### src/rtl/input_fetch_ctrl.sv
// Input-buffer fetch controller: streams `length` words from base_addr onward
// into a 2-entry FIFO and presents them on a valid/ready/last interface.
module input_fetch_ctrl #(
  parameter int DATA_WIDTH = 16,
  parameter int ADDR_WIDTH = 8,
  parameter int LEN_WIDTH  = 9
) (
  input  logic                  clk,
  input  logic                  rst_n,
  input  logic                  start,
  input  logic [ADDR_WIDTH-1:0] base_addr,
  input  logic [LEN_WIDTH-1:0]  length,
  output logic                  busy,
  output logic                  done,
  output logic                  buf_rd_en,
  output logic [ADDR_WIDTH-1:0] buf_rd_addr,
  input  logic [DATA_WIDTH-1:0] buf_rd_data,
  input  logic                  buf_rd_valid,
  output logic [DATA_WIDTH-1:0] out_data,
  output logic                  out_valid,
  input  logic                  out_ready,
  output logic                  out_last
);

  localparam logic [1:0] S_IDLE  = 2'd0;
  localparam logic [1:0] S_FETCH = 2'd1;
  localparam logic [1:0] S_DRAIN = 2'd2;
  localparam logic [1:0] S_DONE  = 2'd3;

  logic [1:0]            r_state;
  logic [ADDR_WIDTH-1:0] r_addr;
  logic [LEN_WIDTH-1:0]  r_len;
  logic [LEN_WIDTH-1:0]  r_rd_cnt;
  logic [LEN_WIDTH-1:0]  r_out_cnt;
  logic [DATA_WIDTH-1:0] r_mem [2];
  logic                  r_wr_ptr;
  logic                  r_rd_ptr;
  logic [1:0]            r_count;
  logic                  r_inflight;

  logic       w_busy;
  logic       w_not_empty;
  logic       w_pop;
  logic       w_push;
  logic [2:0] w_occ;
  logic       w_issue;
  logic       w_last_rd;
  logic       w_last_out;

  assign w_busy      = (r_state == S_FETCH) || (r_state == S_DRAIN);
  assign w_not_empty = (r_count != 2'd0);
  assign w_pop       = w_not_empty && out_ready;
  assign w_push      = buf_rd_valid && w_busy;
  // Buffered + in-flight words after this cycle's pop; a read needs a free slot.
  assign w_occ       = ({1'b0, r_count} + {2'b00, r_inflight}) - {2'b00, w_pop};
  assign w_issue     = (r_state == S_FETCH) && (w_occ < 3'd2);
  assign w_last_rd   = (r_rd_cnt == (r_len - LEN_WIDTH'(1)));
  assign w_last_out  = (r_out_cnt == (r_len - LEN_WIDTH'(1)));

  assign busy        = w_busy;
  assign done        = (r_state == S_DONE);
  assign buf_rd_en   = w_issue;
  assign buf_rd_addr = r_addr;
  assign out_valid   = w_not_empty;
  assign out_data    = w_not_empty ? r_mem[r_rd_ptr] : {DATA_WIDTH{1'b0}};
  assign out_last    = w_not_empty && w_last_out;

  // Control FSM, read address and read counter.
  always_ff @(posedge clk) begin
    if (!rst_n) begin
      r_state  <= S_IDLE;
      r_addr   <= {ADDR_WIDTH{1'b0}};
      r_len    <= {LEN_WIDTH{1'b0}};
      r_rd_cnt <= {LEN_WIDTH{1'b0}};
    end else begin
      case (r_state)
        S_IDLE: begin
          if (start) begin
            r_len    <= length;
            r_addr   <= base_addr;
            r_rd_cnt <= {LEN_WIDTH{1'b0}};
            r_state  <= (length == {LEN_WIDTH{1'b0}}) ? S_DONE : S_FETCH;
          end
        end
        S_FETCH: begin
          if (w_issue) begin
            r_addr   <= r_addr + ADDR_WIDTH'(1);
            r_rd_cnt <= r_rd_cnt + LEN_WIDTH'(1);
            if (w_last_rd) begin
              r_state <= S_DRAIN;
            end
          end
        end
        S_DRAIN: begin
          if (w_pop && w_last_out) begin
            r_state <= S_DONE;
          end
        end
        S_DONE: begin
          r_state <= S_IDLE;
        end
        default: begin
          r_state <= S_IDLE;
        end
      endcase
    end
  end

  // Output word counter, cleared when a new transfer is accepted.
  always_ff @(posedge clk) begin
    if (!rst_n) begin
      r_out_cnt <= {LEN_WIDTH{1'b0}};
    end else if ((r_state == S_IDLE) && start) begin
      r_out_cnt <= {LEN_WIDTH{1'b0}};
    end else if (w_pop) begin
      r_out_cnt <= r_out_cnt + LEN_WIDTH'(1);
    end
  end

  // FIFO pointers, occupancy and the single outstanding-read flag.
  always_ff @(posedge clk) begin
    if (!rst_n) begin
      r_wr_ptr   <= 1'b0;
      r_rd_ptr   <= 1'b0;
      r_count    <= 2'd0;
      r_inflight <= 1'b0;
    end else begin
      r_inflight <= w_issue;
      if (w_push) begin
        r_wr_ptr <= ~r_wr_ptr;
      end
      if (w_pop) begin
        r_rd_ptr <= ~r_rd_ptr;
      end
      case ({w_push, w_pop})
        2'b10:   r_count <= r_count + 2'd1;
        2'b01:   r_count <= r_count - 2'd1;
        default: r_count <= r_count;
      endcase
    end
  end

  // FIFO storage carries no reset; the pointers alone define its contents.
  always_ff @(posedge clk) begin
    if (w_push) begin
      r_mem[r_wr_ptr] <= buf_rd_data;
    end
  end

endmodule

### config.mk
export PLATFORM = asap7
export DESIGN_NAME = input_fetch_ctrl
export DESIGN_NICKNAME = d
export VERILOG_FILES = /design/src/rtl/input_fetch_ctrl.sv
export SDC_FILE = /design/constraint.sdc
export NUM_CORES = 1
export LEC_CHECK = 0
export BUFFER_PORTS_ARGS = -buffer_cell BUFx2_ASAP7_75t_R
export CORE_MARGIN = 3
export CORE_UTILIZATION = 58
export CORNER = TC
export DETAILED_ROUTE_END_ITERATION = 7
export PLACE_DENSITY = 0.92
export SYNTH_ARGS = -nofsm -noshare
export SYNTH_HDL_FRONTEND = slang
export SYNTH_SLANG_ARGS = --single-unit
### constraint.sdc
# times in ps, capacitances in fF
create_clock -name clk -period 390 [get_ports clk]
set_input_delay 19.5 -clock clk [delete_from_list [all_inputs] [get_ports clk]]
set_output_delay 19.5 -clock clk [all_outputs]
set_load 0.5 [all_outputs]
Word-level counts from Yosys, hierarchy flattened --
Memories as Yosys holds them, arrays and structs flattened. A register that Yosys moved wholly into a read port is not among the register bits. Cells that the tools add are included.
Operators by class: add/sub/neg operators 8, $lt $le $gt $ge 1, equal/unequal tests 11, mux-type cells 18, bitwise operators 3, reductions and logical operators 16
Operator list (count):
- adder 9 x 1 -> 9 bit, second input constant | 2
- == test 9 bit | 2
- two-way mux 9 bit | 2
- case mux 9 bit (2 select lines) | 1
- two-way mux 16 bit | 1
- two-way mux 8 bit | 2
- case mux 8 bit (2 select lines) | 1
- two-way mux 2 bit | 5
- logical NOT 9 bit | 1
- subtractor 9 x 1 -> 9 bit, second input constant | 1
- adder 8 x 1 -> 8 bit, second input constant | 1
- case mux 2 bit (4 select lines) | 1
- == test 2 bit, second input constant | 3
- logical AND 1 bit | 6
- != test 2 bit, second input constant | 3
- nonzero test 2 bit | 3
- == test 2 x 1 -> 1 bit, second input constant | 2
- two-way mux 1 bit | 4
- case mux 2 bit (2 select lines) | 1
- AND reduction 4 bit | 1
- adder 2 x 1 -> 3 bit | 1
- less-than comparator 3 x 2 -> 1 bit, second input constant | 1
- NOT 1 bit | 3
- AND reduction 3 bit | 1
- 8 further kinds | 8
Word-level totals: register bits 42, memory bits (writable) 32, output and inout port bits 29, memories kept 1
Memories:
- r_mem | depth 2, bits a word 16, read ports 1, clocked after memory_dff 1, write ports 1, RTL line 35 | logic [DATA_WIDTH-1:0] r_mem [2];

Depth between registers and ports, before layout --
Gate-level depths: netlist (run 1).
depth after elaboration 7, gate-level depth with buffers 9, mapped depth without buffers 6

Worst setup path after synthesis (run 1) --
No wires, ideal clock.
kind register to register, start point register r_len[2], end point register r_state[1], library setup time 17.4 ps, data arrival time 269.2 ps, required time 372.6 ps, slack 103.4 ps, cell stages (with the launch flop) 7, path buffers 0, path through DFFHQNx1 -> AND4x2 -> XNOR2x2 -> XNOR2x2 -> AND4x1 -> AND4x1 -> OA21x2
Between the ends: word-level cells in the longest chain between the ends 5, elaborated cells on any way between the ends 7, classes of those cells add/sub (1); eq/ne (4); reduce/logical (2)
Ends and longest elaborated chain:
- start: declaration | RTL line 32 | logic [LEN_WIDTH-1:0] r_len;
- start signal: assignment | RTL line 73 | r_len <= {LEN_WIDTH{1'b0}};
- start signal: assignment | RTL line 79 | r_len <= length;
- subtractor 9 x 1 -> 9 bit (*) | RTL line 57, 58
- == test 9 bit | RTL line 58 | assign w_last_out = (r_out_cnt == (r_len - LEN_WIDTH'(1)));
- logical AND 1 bit | RTL line 95 | if (w_pop && w_last_out) begin
- != test 2 x 1 -> 1 bit (no line)
- AND reduction 4 bit (no line) (*)
- end signal: assignment | RTL line 82 | r_state <= (length == {LEN_WIDTH{1'b0}}) ? S_DONE : S_FETCH;
- end: declaration | RTL line 30 | logic [1:0] r_state;
Every way passes the cells marked *; elsewhere a longest branch is shown, timed or not. A chain may end at the register's enable or synchronous reset.

Final worst setup path (run 1) --
start point register r_len[2], end point output out_last
Between the ends: word-level cells in the longest chain between the ends 3
Ends and longest elaborated chain:
- subtractor 9 x 1 -> 9 bit | RTL line 58
- == test 9 bit | RTL line 58
- logical AND 1 bit | RTL line 66 | assign out_last = w_not_empty && w_last_out;
- end: declaration | RTL line 22 | output logic out_last
No other way between the ends.

==> results.toml, run 1 <==
[status]
status = "completed"

[worst_hold_path]
hp-start = "buf_rd_data[7]"
hold_class = "input port to flip-flop"
worstHoldPathCells = 4
holdPathEnd = "r_mem[1][7]"

[worst_setup_path]
cp_max_fo = 7
path_common_cell = "XNOR2x1"
critical_path_class = "flip-flop to output port"
r2r-start = "r_state[1]"
cpPeakStageDelay_ps = 83
timing.rr.end = "r_mem[1][2]"
required_ps = 371
critPathLaunchType = "flip-flop"
slowest_stage = "DFFHQNx2"
worstSetupEndpointType = "output port"
crit_chain = "AND3x4 -> XNOR2x1 -> XNOR2x1 -> OR4x1 -> OR3x1 -> AOI21x1 -> BUFx2"
ff2ff_setup_slack_ps = 62
crit_buf_inv = 1
cp_top_family = "simple AND/OR/NAND/NOR gates"
rr_worst_depth = 7
cp.arrival_ps = 366

[synth]
syn_inst = 494
synth_area_leader_cell = "DFFHQNx1"
synth_comb_area_leader = "simple AND/OR/NAND/NOR gates"
yosysSeqAreaShare = 0.3497
yosys.area_share.adder = 0
synthTopCellsByArea = "DFFHQNx1 (35%), NOR2x1 (6.6%), AO21x1 (5.7%), OA211x2 (5.6%), NAND2x1 (5.2%)"
syn-num-nets = 532
synthesis.area_um2 = 62.55
synth_compound_area_frac = 0.2261
avgSynthCellArea_um2 = 0.1266
postSynthRegisterBits = 75
synth_top_area_frac = 0.3497
synth-main-ff-cell = "DFFHQNx1"
synth_commonest_cells = "DFFHQNx1 (75), INVx1 (48), NOR2x1 (47)"
synth.most_common_cell = "DFFHQNx1"
ys_warn_count = 1
async_flop_share = 0
yosysUniqueCellTypes = 42
synth_xor_area_frac = 0.06807
synthSimpleGateAreaFrac = 0.2695

[pwr]
powerDensity_mw_per_mm2 = 11770
ir_drop_uv = 6106
p_leak_nw = 67.66

[timing]
skew_ps = 6.582
setup_viol = 0
worst_slew_pin_slew_ps = 139.4
period_minus_slack_ps = 385.4
fin_crit_sh = 0.9882
tns_ps = 0
relSlewSlack = 0.5644
drv_slew = 0
whs_ps = 1.621
hold_viol_final = 0
fmax_ghz = 2.595

[clocking]
clk_latency_ps = 70
h-tree-depth = 3
cts_buffers = 9
cts_tree = "built"
cts_sinks = 75
path_clk_slew_ps = 42
clockRootBuffer = "BUFx2"
clockBufferDepth = 2

[detailed_routing]
num_vias = 5361
ant_nets = 0
viasPerCell = 7.324
drt_iter0_drc = 148
drcViolationCount = 0
drt_wl_total_mm = 1.688
first_pass_iters = 4
detail_route.wl_per_cell_um = 2.306

[final_layout]
layoutNonFillerInstCount = 732
regArea_um2 = 21.99
final_area_um2 = 77.52
area_growth_pct = 23.94
fillers = 371
fin_util = 0.7524
multiInputGateArea_um2 = 35.46
finalNetCount = 691
antennaDiodeCount = 0
layout-drive-gt1-share = 0.4909

[placed_design]
hpwl_um = 980.5
dp.cells = 606
place_congestion = 0.5703
place_area_um2 = 66.81
io_buffers = 66

[grt]
grtUsagem2 = 0.1361
grt.total_usage = 0.06833
grt_pass1_wl_mm = 2.390
use_m3 = 0.1370
grt-ovfl-total = 0
grt_max_degree = 39
grt_use_m4 = 0.02871
top_usage_layer = "M3"
grt_pass1_vias = 4797

[die]
die_area_um2 = 268.4
fp.dieW_um = 16.38
start_util = 0.6070
ios = 67
rows = 37
die_h_um = 16.38
design.core.area_um2 = 103.0

[job]
drv_cap = 0
-- worst min-delay path, cell delays in order --
cell and delay [ps]:
BUFx2 15, BUFx2 17, BUFx2 18, AO21x1 20
-- where the power goes --
part | internal [W] | switching [W] | total, W
clock | 0.0000690 | 0.0000927 | 0.000162
sequential | 0.000334 | 0.0000559 | 0.000390
combinational | 0.000202 | 0.000158 | 0.000361
total | 0.000606 | 0.000307 | 0.000913
-- placed cells by master (no fill, tap or decap), types with 14 or more instances in the layout --
cell	count
AND4x1	14
NAND2x1	37
OR3x1	15
BUFx3	26
AO21x1	41
INVx1	48
OA211x2	30
BUFx2	164
DFFHQNx1	67
OA21x2	29
AND3x1	14
AND2x2	17
NOR2x1	47
-- cell families after synthesis --
logic type      count (synthesis)
simple gates                  180
buf+inv                        83
compound gates                130
flops                          75
xor+xnor                       26
-- flip-flops by register name, indices dropped and copies added, names as in the netlist, named ones only --
register,cells
r_rd_cnt,9
buf_rd_addr,8
r_len,9
r_mem,32
r_rd_ptr,1
r_out_cnt,9
r_state,2
r_wr_ptr,1
r_count,2
r_inflight,1
-- how the worst max path moves through the flow --
| stage | start | end | slack (ps) | cells after the start |
|---|---|---|---|---|
| 2_1_floorplan | r_len[2] | r_state[1] | 103 | 6 |
| 3_3_place_gp | r_len[1] | out_last | 75 | 7 |
| 3_5_place_dp | r_len[1] | out_last | 69 | 7 |
| 4_1_cts | r_len[5] | out_last | 0.7 | 7 |
| 5_1_grt | r_len[0] | out_last | -6 | 7 |
| 6_report | r_len[2] | out_last | 5 | 7 |
-- timing repair --
action                                  in CTS  in global routing
resized for setup                            4                  6
endpoints found under the setup margin       1                  1
endpoints found under the hold margin       49                  6
gates cloned                                 0                  1
pin swaps                                    0                  5
hold buffers                                83                  5
setup buffers                                2                 19
-- area by class of cell --
class	instances	share of cell area
tap	74	0.02784
timing repair buffer	182	0.1779
clock buffer	12	0.01768
clock inverter	4	0.008463
inverter	48	0.02708
multi-input combinational	337	0.4574
sequential	75	0.2836
-- per-layer routing --
layer | part of all wire | wire, um | vias to the layer above
M1 | - | - | 2002
M2 | 0.31 | 517 | 2814
M3 | 0.51 | 854 | 455
M4 | 0.13 | 222 | 86
M5 | 0.055 | 93 | 2
M6 | 0 | 0 | 2
M7 | 0.00059 | 1 | -
-- per-stage QoR --
step	setup slack, ps	power (W)
2_1_floorplan	103.4	0.0006553
3_3_place_gp	74.61	0.0006871
3_5_place_dp	69.25	0.0006930
4_1_cts	0.6994	0.0008765
5_1_grt	-6.263	0.0009346
6_report	4.599	0.0009127
Note: power is estimated with default switching activity, not from simulation.
==> run 2, diff against run 1 <==
Settings changed: CELL_PAD_IN_SITES_DETAIL_PLACEMENT from default to 2, CELL_PAD_IN_SITES_GLOBAL_PLACEMENT from default to 2, CORE_UTILIZATION 58 to 41, PLACE_DENSITY 0.92 to 0.95.
Clock period 390 ps to 460 ps, I/O delays scaled along.
==> run 2 against run 1 <==
  * Hold slack improved by 2.4 ps
  * Cell area decreased by 5.5%
  * First-iteration DRC count decreased by 33%
  * Power decreased by 15%
  * Combinational power decreased by 27%
  * Core utilization decreased by 25 points
  * Global-route usage decreased by 0.77 points
  * Cell count decreased by 7.1%
  * Largest cell class unchanged
==> results.toml, run 2 (synthesized netlist as in run 1, its figures left out) <==
[clocking]
path_clk_slew_ps = 28
clk_latency_ps = 66
clockBufferDepth = 2
clockRootBuffer = "BUFx4"
postCtsSetupBuffers = 0
cts_tree = "built"
cts_buffers = 9
cts_hold_buf = 46
cts_resized = 0
cts_sinks = 75
h-tree-depth = 3

[die]
ios = 67
rows = 44
fp.dieW_um = 18.35
design.core.area_um2 = 146.3
die_h_um = 18.35
die_area_um2 = 336.8
start_util = 0.4276

[pwr]
p_leak_nw = 61.92
ir_drop_uv = 2469
powerDensity_mw_per_mm2 = 10570

[worst_hold_path]
hold_class = "input port to flip-flop"
hp-start = "length[4]"
holdPathEnd = "r_len[4]"
worstHoldPathCells = 3

[timing]
skew_ps = 5.201
fin_crit_sh = 0.8920
period_minus_slack_ps = 410.3
hold_viol_final = 0
whs_ps = 3.997
rsz0062_at_grt = "no"
fmax_ghz = 2.437
drv_slew = 0
relSlewSlack = 0.5445
setup_viol = 0
worst_slew_pin_slew_ps = 145.8
tns_ps = 0

[worst_setup_path]
critical_path_class = "flip-flop to output port"
startpoint = "r_len[1]"
required_ps = 437
cpPeakStageDelay_ps = 88
crit_buf_inv = 1
rr_worst_depth = 6
worstSetupEndpointType = "output port"
cp_max_fo = 10
timing.rr.end = "buf_rd_addr[7]"
critPathLaunchType = "flip-flop"
r2r-start = "r_state[0]"
crit_chain = "AND3x2 -> XNOR2x1 -> XNOR2x1 -> OR4x1 -> OR3x1 -> AOI21x1 -> BUFx2"
slowest_stage = "DFFHQNx1"
ff2ff_setup_slack_ps = 115
path_common_cell = "XNOR2x1"
cp.arrival_ps = 387
cp_top_family = "simple AND/OR/NAND/NOR gates"

[detailed_routing]
drcViolationCount = 0
num_vias = 4770
detail_route.wl_per_cell_um = 2.522
m2Wirelength_um = 673
route.m4.wl_um = 95
viasPerCell = 7.015
drt_wl_total_mm = 1.715
ant_nets = 0
drt_iter0_drc = 99
first_pass_iters = 4
routed-wl-m3_um = 873

[job]
drv_cap = 0

[placed_design]
place_congestion = 0.5278
hpwl_mm = 1.176
io_buffers = 66

[final_layout]
antennaDiodeCount = 0
largest_reg_flops = 32
regArea_um2 = 21.87
largest-register = "r_mem"
finalNetCount = 625
area_growth_pct = 17.18
mostFrequentLayoutCell = "BUFx2"
layout-drive-gt1-share = 0.4206
mostFrequentLayoutCells = "BUFx2 (113), DFFHQNx1 (75), INVx1 (48)"
fillers = 976
multiInputGateArea_um2 = 35.25

[grt]
grt_use_m4 = 0.01811
grt-ovfl-total = 0
use_m3 = 0.1295
grt_pass1_vias = 4782
grt_pass1_wl_mm = 2.619
top_usage_layer = "M3"
grt.total_usage = 0.06059
grtUsagem2 = 0.1220
grt_max_degree = 39

[status]
status = "completed"
run 2: cell types whose count changed in the layout (fill, tap and decap cells not counted), sizes merged:
cell     before  now
BUF         194  130
INV          51   49
AND3         17   16
CKINVDC       1    2
run 2: how the worst max path moves through the flow:
stage,cells after the start,to
final,7,out_last
after global routing,7,out_last
after CTS,7,out_last
after detailed placement,6,buf_rd_addr[7]
after global placement,6,buf_rd_addr[7]
after floorplan,6,r_state[1]
run 2: worst reg2reg max path, delay by kind of cell, from the launching register on:
| kind | cells | stage delay [ps] |
|---|---|---|
| compound gates | 3 | 127 |
| buf+inv | 1 | 39 |
| flops | 1 | 75 |
| simple gates | 2 | 96 |
run 2: stage by stage:
stage               setup slack [ps]  area [um^2]  instances   power, W  utilization
finish                         49.68        73.29        680  0.0007749       0.5011
global route                   37.91        73.29        680  0.0007999       0.5011
detailed placement             117.6        67.01        617  0.0005927       0.4581
floorplan                      173.4        62.55        494  0.0005556            -
CTS                            47.92        73.22        679  0.0007711       0.5006
global placement               124.0        67.01        617  0.0005844       0.4581
run 2: cell type report:
| type | count | area share |
|---|---|---|
| Inverter | 48 | 0.02865 |
| Tap cell | 88 | 0.03501 |
| Clock inverter | 3 | 0.01015 |
| Timing Repair Buffer | 117 | 0.1180 |
| Clock buffer | 13 | 0.02884 |
| Sequential cell | 75 | 0.2984 |
| Multi-Input combinational cell | 336 | 0.4810 |
run 2: routing by layer:
| layer | up-vias | part of all wire |
|---|---|---|
| M1 | 1869 | - |
| M2 | 2677 | 0.39 |
| M3 | 171 | 0.51 |
| M4 | 53 | 0.055 |
| M5 | 0 | 0.042 |
| M6 | 0 | 0 |
| M7 | - | 0 |
run 2: power by group:
part           leakage [nW]  total (W)  switching, W  internal, W
clock                  3.36   0.000177     0.0000815    0.0000959
sequential             16.9   0.000336     0.0000524     0.000283
combinational          41.7   0.000262      0.000118     0.000143
total                  61.9   0.000775      0.000252     0.000523
==> run 3, diff against run 2 <==
Settings changed: CORE_ASPECT_RATIO from default to 0.9, CORE_UTILIZATION 41 to 25, PLACE_DENSITY 0.95 to 0.69.
==> run 3 against run 2 <==
  * Die area is 41% higher
  * Power fell by 7.1%
  * Hold slack gained 0.61 ps
  * Core utilization shrank 20 points
  * Clock-buffer cell count fell by 3
  * Wire length decreased by 5.2%
  * Clock power is 26% lower
  * First-iteration DRC count down 6.1%
  * Combinational power decreased by 2%
  * Sequential power decreased by 1%
  * Sequential cell count stayed put
  * Cell count is 3.1% higher
  * Critical endpoint unchanged
  * Largest power group unchanged
  * Highest routed layer unchanged
==> results.toml, run 3 (synthesized netlist as in run 1, its figures left out) <==
[status]
status = "completed"

[clocking]
clockBufferDepth = 2
cts_sinks = 75
clockRootBuffer = "BUFx4"
cts_tree = "built"
postCtsSetupBuffers = 0
path_clk_slew_ps = 27
cts_buffers = 9
clk_latency_ps = 66
h-tree-depth = 3

[final_layout]
mostFrequentLayoutCells = "BUFx2 (114), DFFHQNx1 (75), INVx1 (48)"
layout-drive-gt1-share = 0.4216
mostFrequentLayoutCell = "BUFx2"
final_area_um2 = 73.00
antennaDiodeCount = 0
fin_util = 0.3010
largest_reg_flops = 32
area_growth_pct = 16.71
finalNetCount = 626
largest-register = "r_mem"
fillers = 1349

[worst_setup_path]
ff2ff_setup_slack_ps = 116
timing.rr.end = "buf_rd_addr[7]"
r2r-start = "r_state[0]"
required_ps = 437
cp-endpoint = "out_last"
critPathLaunchType = "flip-flop"
startpoint = "r_len[1]"
critical_path_class = "flip-flop to output port"
worstSetupEndpointType = "output port"
cp.arrival_ps = 379
rr_worst_depth = 6
cp_max_fo = 9

[placed_design]
place_congestion = 0.5336
io_buffers = 66
hpwl_mm = 1.232
dp_slack_ps = 112.0
place_area_um2 = 67.59

[die]
fp.dieW_um = 22.67
ios = 67
die_area_um2 = 476.3
rows = 54
start_util = 0.2579
die_h_um = 21.01
design.core.area_um2 = 242.5

[grt]
grt.total_usage = 0.04103
grt-ovfl-total = 0
grt_pass1_vias = 4677
grt_pass1_wl_mm = 2.468
grt_max_degree = 39

[timing]
fmax_ghz = 2.488
relSlewSlack = 0.5506
period_minus_slack_ps = 401.9
setup_viol = 0
worst_slew_pin_slew_ps = 143.8
fin_crit_sh = 0.8736
fin_ws_ps = 58.13
skew_ps = 4.813
drv_slew = 0
rsz0062_at_grt = "no"
hold_viol_final = 0
tns_ps = 0

[pwr]
p_leak_nw = 60.70
ir_drop_uv = 3584
report.power.total_w = 0.0007202
powerDensity_mw_per_mm2 = 9866

[detailed_routing]
viasPerCell = 6.575
first_pass_iters = 3
drt_wl_total_mm = 1.626
ant_nets = 0
drt_iter0_drc = 93
num_vias = 4609
drcViolationCount = 0
detail_route.wl_per_cell_um = 2.320

[worst_hold_path]
hp-start = "length[5]"
hold_class = "input port to flip-flop"

[job]
drv_cap = 0
run 3: changes by cell type in the layout (fill, tap and decap cells not counted):
cell,previous run,this run
BUFx2,113,114
CKINVDCx6p67,0,1
CKINVDCx5p33,2,0
BUFx24,2,0
BUFx4f,1,0
INVx3,0,3
INVx6,0,1
run 3: routing by layer:
layer	vias up	routed length (um)	GRT usage
M1	1871	-	-
M2	2540	678	0.08796
M3	166	740	0.07837
M4	32	156	0.02202
M5	0	50	0.01173
M6	0	0	0
M7	-	0	0
run 3: layout make-up:
type	count	area, um^2	area share
clock buffers	10	1.123	0.01538
clock inverters	6	0.7873	0.01078
well taps	108	3.149	0.04314
multi-input cells	336	35.25	0.4829
flip-flops and latches	75	21.87	0.2996
inverters	48	2.100	0.02876
repair buffers	118	8.719	0.1194
run 3: metrics by stage:
step,hold WS [ps],std cells
after floorplan,31.20,494
after global placement,49.73,637
after detailed placement,49.88,637
after CTS,0.7536,699
after global routing,0.4432,701
final,4.605,701
run 3: worst min-delay path by stage:
stage	endpoint	slack [ps]	depth (start not counted)
floorplan	r_mem[0][0]	31	1
global placement	r_mem[1][12]	50	2
detailed placement	r_mem[0][13]	50	2
CTS	r_len[7]	0.8	3
global route	r_len[5]	0.4	3
finish	r_len[5]	5	3
run 3: where the power goes:
group	leakage [nW]	internal [W]	switching, W
clock	2.07	0.0000520	0.0000793
sequential	16.9	0.000283	0.0000475
combinational	41.7	0.000143	0.000114
run 3: repair_timing:
item                      4_1_cts  5_1_grt
hold endpoints to repair       46        2
resized for setup               0        0
hold buffers                   46        2
run 3: critical path, cell delays in order (launching register included):
cell and delay, ps:
DFFHQNx1 86, AND4x2 59, XNOR2x2 44, OA21x2 26, OA22x2 26, OR3x1 34
AOI21x1 16, BUFx2 22
